**src/rtl/vector_exec_stage.sv**
```systemverilog
// -----------------------------------------------------------------------------
// vector_exec_stage
//
// Purpose:
//   Execute stage that sits between regFile read and regFile write. It takes
//   two lane-packed operands plus a decoded op and destination, computes a
//   lane-wise result and presents it as a registered writeback bundle.
//   Single-cycle ops (ADD, SUB, AND, OR, XOR, SLL, PASS) produce their result
//   on the edge they are accepted. MUL runs a shift-and-add multiplier for
//   registerSize iterations, during which the stage refuses new work.
//
// Configuration:
//   SATURATE_EN  when defined, ADD and SUB saturate per lane (unsigned).
//                When undefined, ADD and SUB wrap modulo 2^registerSize.
//
// Ports:
//   clk           clock, all state updates on the rising edge
//   reset         synchronous active-high reset
//   inValid       operation presented this cycle
//   inReady       stage can accept an operation (state only, never inValid)
//   opCode        000 ADD, 001 SUB, 010 AND, 011 OR, 100 XOR, 101 SLL,
//                 110 MUL, 111 PASS
//   operand1      lane operand A, [vectorSize-1:0][registerSize-1:0]
//   operand2      lane operand B
//   inRegToWrite  destination register (MSB selects the scalar bank)
//   inWrEnSc      result targets the scalar bank
//   inWrEnVec     result targets the vector bank
//   outValid      writeback bundle valid, one-cycle pulse
//   dataIn        result bundle to regFile
//   regToWrite    destination register to regFile
//   regWrEnSc     outValid qualified scalar write strobe
//   regWrEnVec    outValid qualified vector write strobe
// -----------------------------------------------------------------------------
module vector_exec_stage #(
  parameter int registerSize  = 8,
  parameter int vectorSize    = 4,
  parameter int selectionBits = 2
) (
  input  logic                                      clk,
  input  logic                                      reset,
  input  logic                                      inValid,
  output logic                                      inReady,
  input  logic [2:0]                                opCode,
  input  logic [vectorSize-1:0][registerSize-1:0]   operand1,
  input  logic [vectorSize-1:0][registerSize-1:0]   operand2,
  input  logic [selectionBits:0]                    inRegToWrite,
  input  logic                                      inWrEnSc,
  input  logic                                      inWrEnVec,
  output logic                                      outValid,
  output logic [vectorSize-1:0][registerSize-1:0]   dataIn,
  output logic [selectionBits:0]                    regToWrite,
  output logic                                      regWrEnSc,
  output logic                                      regWrEnVec
);

  localparam int ShW  = (registerSize > 1) ? $clog2(registerSize) : 1;
  localparam int CntW = ShW;

  localparam logic [2:0] OP_ADD  = 3'b000;
  localparam logic [2:0] OP_SUB  = 3'b001;
  localparam logic [2:0] OP_AND  = 3'b010;
  localparam logic [2:0] OP_OR   = 3'b011;
  localparam logic [2:0] OP_XOR  = 3'b100;
  localparam logic [2:0] OP_SLL  = 3'b101;
  localparam logic [2:0] OP_MUL  = 3'b110;

  localparam logic [0:0] ST_IDLE = 1'b0;
  localparam logic [0:0] ST_MUL  = 1'b1;

  // State and datapath registers
  logic [0:0]                                state_q,  state_d;
  logic [CntW-1:0]                           cnt_q,    cnt_d;
  logic [vectorSize-1:0][registerSize-1:0]   acc_q,    acc_d;
  logic [vectorSize-1:0][registerSize-1:0]   mcand_q,  mcand_d;
  logic [vectorSize-1:0][registerSize-1:0]   mplier_q, mplier_d;
  logic                                      valid_q,  valid_d;
  logic [vectorSize-1:0][registerSize-1:0]   data_q,   data_d;
  logic [selectionBits:0]                    reg_q,    reg_d;
  logic                                      en_sc_q,  en_sc_d;
  logic                                      en_vec_q, en_vec_d;

  // Per-lane combinational results
  logic [vectorSize-1:0][registerSize-1:0]   alu_res;
  logic [vectorSize-1:0][registerSize-1:0]   acc_step;
  logic [vectorSize-1:0][registerSize-1:0]   mcand_sh;
  logic [vectorSize-1:0][registerSize-1:0]   mplier_sh;

  genvar gi;
  generate
    for (gi = 0; gi < vectorSize; gi++) begin : g_lane
      logic [registerSize-1:0] add_w;
      logic [registerSize-1:0] sub_w;
      logic [registerSize-1:0] lane_res;

`ifdef SATURATE_EN
      // One extra bit catches the carry (ADD overflow) or borrow (SUB underflow).
      logic [registerSize:0] sum_w;
      logic [registerSize:0] diff_w;
      assign sum_w  = {1'b0, operand1[gi]} + {1'b0, operand2[gi]};
      assign diff_w = {1'b0, operand1[gi]} - {1'b0, operand2[gi]};
      assign add_w  = sum_w[registerSize]  ? '1 : sum_w[registerSize-1:0];
      assign sub_w  = diff_w[registerSize] ? '0 : diff_w[registerSize-1:0];
`else
      assign add_w  = operand1[gi] + operand2[gi];
      assign sub_w  = operand1[gi] - operand2[gi];
`endif

      always_comb begin
        lane_res = operand1[gi];
        case (opCode)
          OP_ADD:  lane_res = add_w;
          OP_SUB:  lane_res = sub_w;
          OP_AND:  lane_res = operand1[gi] & operand2[gi];
          OP_OR:   lane_res = operand1[gi] | operand2[gi];
          OP_XOR:  lane_res = operand1[gi] ^ operand2[gi];
          OP_SLL:  lane_res = operand1[gi] << operand2[gi][ShW-1:0];
          default: lane_res = operand1[gi];  // PASS; MUL never uses this path
        endcase
      end

      assign alu_res[gi]   = lane_res;
      // One shift-and-add iteration: add the multiplicand when the current
      // multiplier LSB is set, then walk both operands by one bit.
      assign acc_step[gi]  = acc_q[gi] + (mplier_q[gi][0] ? mcand_q[gi] : '0);
      assign mcand_sh[gi]  = mcand_q[gi] << 1;
      assign mplier_sh[gi] = mplier_q[gi] >> 1;
    end
  endgenerate

  always_comb begin
    state_d  = state_q;
    cnt_d    = cnt_q;
    acc_d    = acc_q;
    mcand_d  = mcand_q;
    mplier_d = mplier_q;
    valid_d  = 1'b0;
    data_d   = data_q;
    reg_d    = reg_q;
    en_sc_d  = en_sc_q;
    en_vec_d = en_vec_q;

    case (state_q)
      ST_IDLE: begin
        if (inValid) begin
          reg_d    = inRegToWrite;
          en_sc_d  = inWrEnSc;
          en_vec_d = inWrEnVec;
          if (opCode == OP_MUL) begin
            state_d  = ST_MUL;
            cnt_d    = '0;
            acc_d    = '0;
            mcand_d  = operand1;
            mplier_d = operand2;
          end else begin
            data_d  = alu_res;
            valid_d = 1'b1;
          end
        end
      end
      default: begin
        acc_d    = acc_step;
        mcand_d  = mcand_sh;
        mplier_d = mplier_sh;
        cnt_d    = cnt_q + 1'b1;
        // Last iteration: publish the accumulator including this edge's add.
        if (cnt_q == CntW'(registerSize - 1)) begin
          data_d  = acc_step;
          valid_d = 1'b1;
          state_d = ST_IDLE;
          cnt_d   = '0;
        end
      end
    endcase
  end

  always_ff @(posedge clk) begin
    if (reset) begin
      state_q  <= ST_IDLE;
      cnt_q    <= '0;
      acc_q    <= '0;
      mcand_q  <= '0;
      mplier_q <= '0;
      valid_q  <= 1'b0;
      data_q   <= '0;
      reg_q    <= '0;
      en_sc_q  <= 1'b0;
      en_vec_q <= 1'b0;
    end else begin
      state_q  <= state_d;
      cnt_q    <= cnt_d;
      acc_q    <= acc_d;
      mcand_q  <= mcand_d;
      mplier_q <= mplier_d;
      valid_q  <= valid_d;
      data_q   <= data_d;
      reg_q    <= reg_d;
      en_sc_q  <= en_sc_d;
      en_vec_q <= en_vec_d;
    end
  end

  assign inReady    = (state_q == ST_IDLE);
  assign outValid   = valid_q;
  assign dataIn     = data_q;
  assign regToWrite = reg_q;
  assign regWrEnSc  = valid_q & en_sc_q;
  assign regWrEnVec = valid_q & en_vec_q;

endmodule

```
**config.mk**
```make
export PLATFORM = asap7
export DESIGN_NAME = vector_exec_stage
export DESIGN_NICKNAME = d
export VERILOG_FILES = /design/src/rtl/vector_exec_stage.sv
export SDC_FILE = /design/constraint.sdc
export NUM_CORES = 1
export LEC_CHECK = 0
export BUFFER_PORTS_ARGS = -buffer_cell BUFx2_ASAP7_75t_R
export CAP_MARGIN = 20
export CORE_UTILIZATION = 37
export CORNER = BC
export DETAILED_ROUTE_END_ITERATION = 7
export PLACE_DENSITY = 0.59
export SLEW_MARGIN = 20
export SYNTH_ARGS = -nofsm -noshare
export SYNTH_HDL_FRONTEND = slang
export SYNTH_SLANG_ARGS = --single-unit
```
**constraint.sdc**
```tcl
# times in ps, capacitances in fF
create_clock -name clk -period 413 [get_ports clk]
set_clock_uncertainty 10 [all_clocks]
set_input_delay 20.65 -clock clk [delete_from_list [all_inputs] [get_ports clk]]
set_output_delay 20.65 -clock clk [all_outputs]
set_load 0.5 [all_outputs]
```
# After elaboration in Yosys (flattened, before gate mapping)
# Cells that the tools add are included.
# totals
ff_bits,138
in_bits,75
# classes
addsub,13
n_eq_ne,9
shifts,4
mux,33
bitwise_logic,15
reduce_logical,8
# op_table
cell,count
two-way mux 32 bit,10
case mux 8 bit (6 select lines),4
two-way mux 31 bit,3
adder 8 bit,8
AND 8 bit,4
two-way mux 8 bit,4
bitwise OR 8 bit,4
<< shifter 8 x 3 -> 8 bit,4
subtractor 8 bit,4
bitwise XOR 8 bit,4
"== test 3 bit, second input constant",4
two-way mux 3 bit,4
two-way mux 1 bit,8
"== test 3 x 2 -> 1 bit, second input constant",2
AND reduction 2 bit,3
nonzero test 2 bit,2
"adder 3 x 1 -> 3 bit, second input constant",1
"== test 3 x 1 -> 1 bit, second input constant",1
logical NOT 3 bit,1
AND reduction 3 bit,1
AND 1 bit,2
"!= test 2 x 1 -> 1 bit, second input constant",1
"!= test 2 bit, second input constant",1
OR reduction 2 bit,1
NOT 1 bit,1

# Depth between registers and ports, before layout
# logic_depth
word_depth,5
depth_mapped,17
depth_no_buf,16

# Least setup slack after synthesis
# OpenSTA, ideal clock, no wires.
# synth_timing
path_type,input-to-reg
startpoint,in opCode[2]
endpoint,"reg data_q, in the netlist dataIn[7]"
setup_time_ps,13.4
arrival_time_ps,375.3
path_slack_ps,14.3
stages,17
path_buffers,4
path_cell_list,BUFx3 NOR2x1 BUFx3 BUFx2 BUFx2 AO21x1 XNOR2x2 FAx1 INVx1 FAx1 AND3x1 OA211x2 NOR3x1 AO21x1 AO222x2 OR4x1 AOI211x1
# synth_between
elab_chain_cells,5
# synth_lines
item,line_no,text
from (decl),43,"input logic [2:0] opCode,"
== test 3 bit (tied with other cells),110,case (opCode)
case mux 8 bit (6 select lines),110,
two-way mux 32 bit,148,if (opCode == OP_MUL) begin
two-way mux 32 bit,144,if (inValid) begin
two-way mux 32 bit,142,case (state_q)
to (signal assigned),195,data_q <= data_d;
to (decl),77,"logic [vectorSize-1:0][registerSize-1:0] data_q, data_d;"
# Parallel ways exist; a longest one is shown, timed or not. The select of a mux whose other input is x is not followed.
# A chain may end at the register's enable or synchronous reset.

# Worst setup path after layout
# layout_timing
startpoint,reg mcand_q[8] (netlist bit)
endpoint,"reg data_q, in the netlist dataIn[15]"
# layout_between
elab_chain_cells,4
# layout_lines
item,line_no,text
from (decl),74,"logic [vectorSize-1:0][registerSize-1:0] mcand_q, mcand_d;"
from (signal assigned),192,mcand_q <= mcand_d;
two-way mux 8 bit,124,assign acc_step[gi] = acc_q[gi] + (mplier_q[gi][0] ? mcand_q[gi] : '0);
adder 8 bit,124,
two-way mux 32 bit,166,if (cnt_q == CntW'(registerSize - 1)) begin
two-way mux 32 bit,142,
# No other way between the ends. The select of a mux whose other input is x is not followed.

==> results.sh <==
export IMPL_status="completed"
export IMPL_critPathKind="reg -> reg"
export IMPL_fin_crit_sh=0.939
export IMPL_vias_per_cell=8.50
export IMPL_worst_path_largest_cell_delay_ps=45
export IMPL_slew_limit_headroom=0.424
export IMPL_synth_cells=1468
export IMPL_h_tree_depth=4
export IMPL_ys_flop_type="DFFHQNx1"
export IMPL_syn_num_nets=1570
export IMPL_pin_count=114
export IMPL_powerDensity_mw_per_mm2=9420
export IMPL_synth_top_cell_area_share=0.227
export IMPL_fmax_ghz=2.58
export IMPL_postCtsSetupBuffers=0
export IMPL_avgSynthCellArea_um2=0.121
export IMPL_rsz0062_at_grt="no"
export IMPL_synth_common_cells="INVx1 (144), DFFHQNx1 (138), NOR2x1 (120)"
export IMPL_maxCapViolations=0
export IMPL_final_nets=1684
export IMPL_synth_simple_area_share=0.227
export IMPL_die_x_um=23.9
export IMPL_clk_pin_slew_ps=11
export IMPL_period_minus_slack_ps=388
export IMPL_gp_congestion=0.576
export IMPL_syn_cell_area_um2=177
export IMPL_cts_hold_fix_buffers=78
export IMPL_cts_resized=0
export IMPL_synth_comb_area_leader="compound AO/OA/AOI/OAI gates"
export IMPL_critPathRequiredTime_ps=449
export IMPL_tightestPinTransition_ps=184
export IMPL_worstPathMaxFanout=4
export IMPL_yosysTopAreaCell="DFFHQNx1"
export IMPL_dr_pass1_iters=4
export IMPL_routed_wl_mm=4.94
export IMPL_setup_worst_path_end_class="register"
export IMPL_clk_path_buf_depth=2
export IMPL_slew_violations=0
export IMPL_layout_drive_gt1_share=0.414
export IMPL_start_util=0.376
export IMPL_fin_util=0.420
export IMPL_antenna_cells=0
export IMPL_port_buffers=113
export IMPL_ir_drop_v=0.00625
export IMPL_grtUsageTotal=0.103
export IMPL_grt_pass1_vias=12700
export IMPL_hp_class="in -> reg"
export IMPL_ant_nets=0
export IMPL_yosysSeqAreaShare=0.227
export IMPL_wl_m2_mm=2.15
export IMPL_cts_buffers=17
export IMPL_crit_path_start_kind="register"
export IMPL_tns_ps=0
export IMPL_core_area_um2=471
export IMPL_clock_sinks=138
export IMPL_die_h_um=23.9
export IMPL_yosysWarnings=1
export IMPL_clk_latency_ps=62
export IMPL_p_leak_nw=126
export IMPL_vias=14900
export IMPL_wire_per_inst_um=2.82
export IMPL_die_area_um2=571
export IMPL_grt_overflow=0
export IMPL_synth_compound_area_frac=0.356
export IMPL_num_rows=80
export IMPL_synth_xor_area_share=0.0633
export IMPL_drc=0
export IMPL_grt_max_degree=114
export IMPL_drt_iter0_markers=425
export IMPL_synth_cell_types=44
export IMPL_synth_area_leaders="DFFHQNx1 (23%), OA21x2 (6.0%), NOR2x1 (5.9%), OA222x2 (5.8%), AO21x1 (5.4%)"
export IMPL_cts_tree="done"
export IMPL_path_cells="OR3x1, FAx1, NAND2x1, AO21x1, AO21x1, OAI21x1, FAx1, FAx1, FAx1, XOR2x2, OR3x1, AO21x1, AND3x1, AO21x1, AOI211x1"
export IMPL_setup_viol=0
export IMPL_root_buffer="BUFx8"
export IMPL_yosys_area_share_adder=0.0385
export IMPL_synthToLayoutAreaGrowth_pct=11.6
export IMPL_routed_wl_m3_mm=2.16
export IMPL_finalHoldViolCount=0
export IMPL_wl_m4_um=535
export IMPL_grt_pass1_wl_mm=7.34
export IMPL_ys_ff_latch=138
export IMPL_slowest_stage="DFFHQNx1"
export IMPL_crit_arrival_ps=424
export IMPL_synth_most_common_cell="INVx1"
export IMPL_dp_hpwl_mm=3.50
export IMPL_async_flop_share=0
## stage by stage
stage               hold slack [ps]  total power, mW  worst slack, ps  std cells  cell area (µm²)
finish                         1.37             1.86             25.2       1755              198
global route                  0.754             1.91             12.3       1755              198
CTS                           0.219             1.87             26.0       1750              197
detailed placement             30.5             1.06             33.1       1640              183
global placement               30.5             1.05             36.0       1640              183
floorplan                      21.7            0.973             14.3       1468              177
## layout by cell type, fill, tap and decap left out, types with 10 or more instances in the layout
| cell type | netlist | final |
|---|---|---|
| OR3x1 | 68 | 68 |
| FAx1 | 27 | 27 |
| OAI21x1 | 30 | 30 |
| BUFx16f | 0 | 18 |
| XOR2x2 | 13 | 13 |
| AOI211x1 | 18 | 18 |
| INVx1 | 144 | 144 |
| AND2x2 | 51 | 51 |
| AO32x1 | 15 | 15 |
| AOI21x1 | 27 | 27 |
| NOR2x1 | 120 | 120 |
| OA22x2 | 11 | 11 |
| OAI22x1 | 12 | 12 |
| OA222x2 | 59 | 59 |
| DFFHQNx1 | 138 | 137 |
| OA211x2 | 57 | 57 |
| XNOR2x2 | 57 | 57 |
| NAND2x1 | 96 | 96 |
| AO21x1 | 110 | 110 |
| AND3x1 | 41 | 41 |
| BUFx3 | 8 | 23 |
| MAJx2 | 10 | 10 |
| BUFx2 | 117 | 194 |
| OR4x1 | 12 | 12 |
| AO22x1 | 12 | 12 |
| OR2x2 | 21 | 21 |
| AO221x1 | 22 | 22 |
| OA21x2 | 104 | 104 |
| AND4x1 | 11 | 11 |
## flip-flops by register name (all words and copies together), names as in the netlist
register	flops
acc_q	32
dataIn	32
mcand_q	32
outValid	1
en_sc_q	1
mplier_q	32
cnt_q	3
en_vec_q	1
state_q	1
regToWrite	3
## layer usage
metal  vias up  share of wire  global-route usage
M6           0        0.00040                   0
M7           -              0                   0
M3        1025           0.44               0.184
M2        8353           0.43               0.273
M4          90           0.11              0.0287
M1        5453              -                   -
M5           4          0.021              0.0199
## where the power goes
group / switching (mW) / internal, mW
clock: 0.269 / 0.531
combinational: 0.266 / 0.252
sequential: 0.0135 / 0.532
total: 0.549 / 1.31
## final timing paths
check | depth (start not counted) | endpoint | slack, ps | startpoint
max reg2reg | 15 | dataIn[15]$_SDFFE_PP0P_ | 25 | mcand_q[8]$_SDFFE_PP0P_
min | 5 | mplier_q[6]$_SDFFE_PP0P_ | 1 | operand2[6]
max | 15 | dataIn[15]$_SDFFE_PP0P_ | 25 | mcand_q[8]$_SDFFE_PP0P_
min reg2reg | 1 | dataIn[11]$_SDFFE_PP0P_ | 31 | dataIn[11]$_SDFFE_PP0P_
## critical path: cells and delay by family (launching register included)
kind	cells	cell delay, ps
adder cells (fa/ha/maj)	4	117
AO/OA/AOI/OAI	6	91
AND/OR/NAND/NOR	4	83
flip-flops	1	45
XOR/XNOR	1	25
## layout make-up
cell class | count | area [µm²]
Clock buffer | 23 | 7.36
Clock inverter | 9 | 0.802
Sequential cell | 138 | 40.3
Multi-Input combinational cell | 1060 | 121
Fill cell | 2389 | 273
Tap cell | 160 | 4.67
Timing Repair Buffer | 221 | 17.2
Inverter | 144 | 6.30
## cell families (layout without fill, tap and decap cells)
logic type | after synthesis | after routing
buf+inv | 270 | 397
simple gates | 442 | 442
fa+ha+maj | 37 | 37
compound gates | 511 | 511
flops | 138 | 138
xor+xnor | 70 | 70
Note: power is estimated with default switching activity, not from simulation.
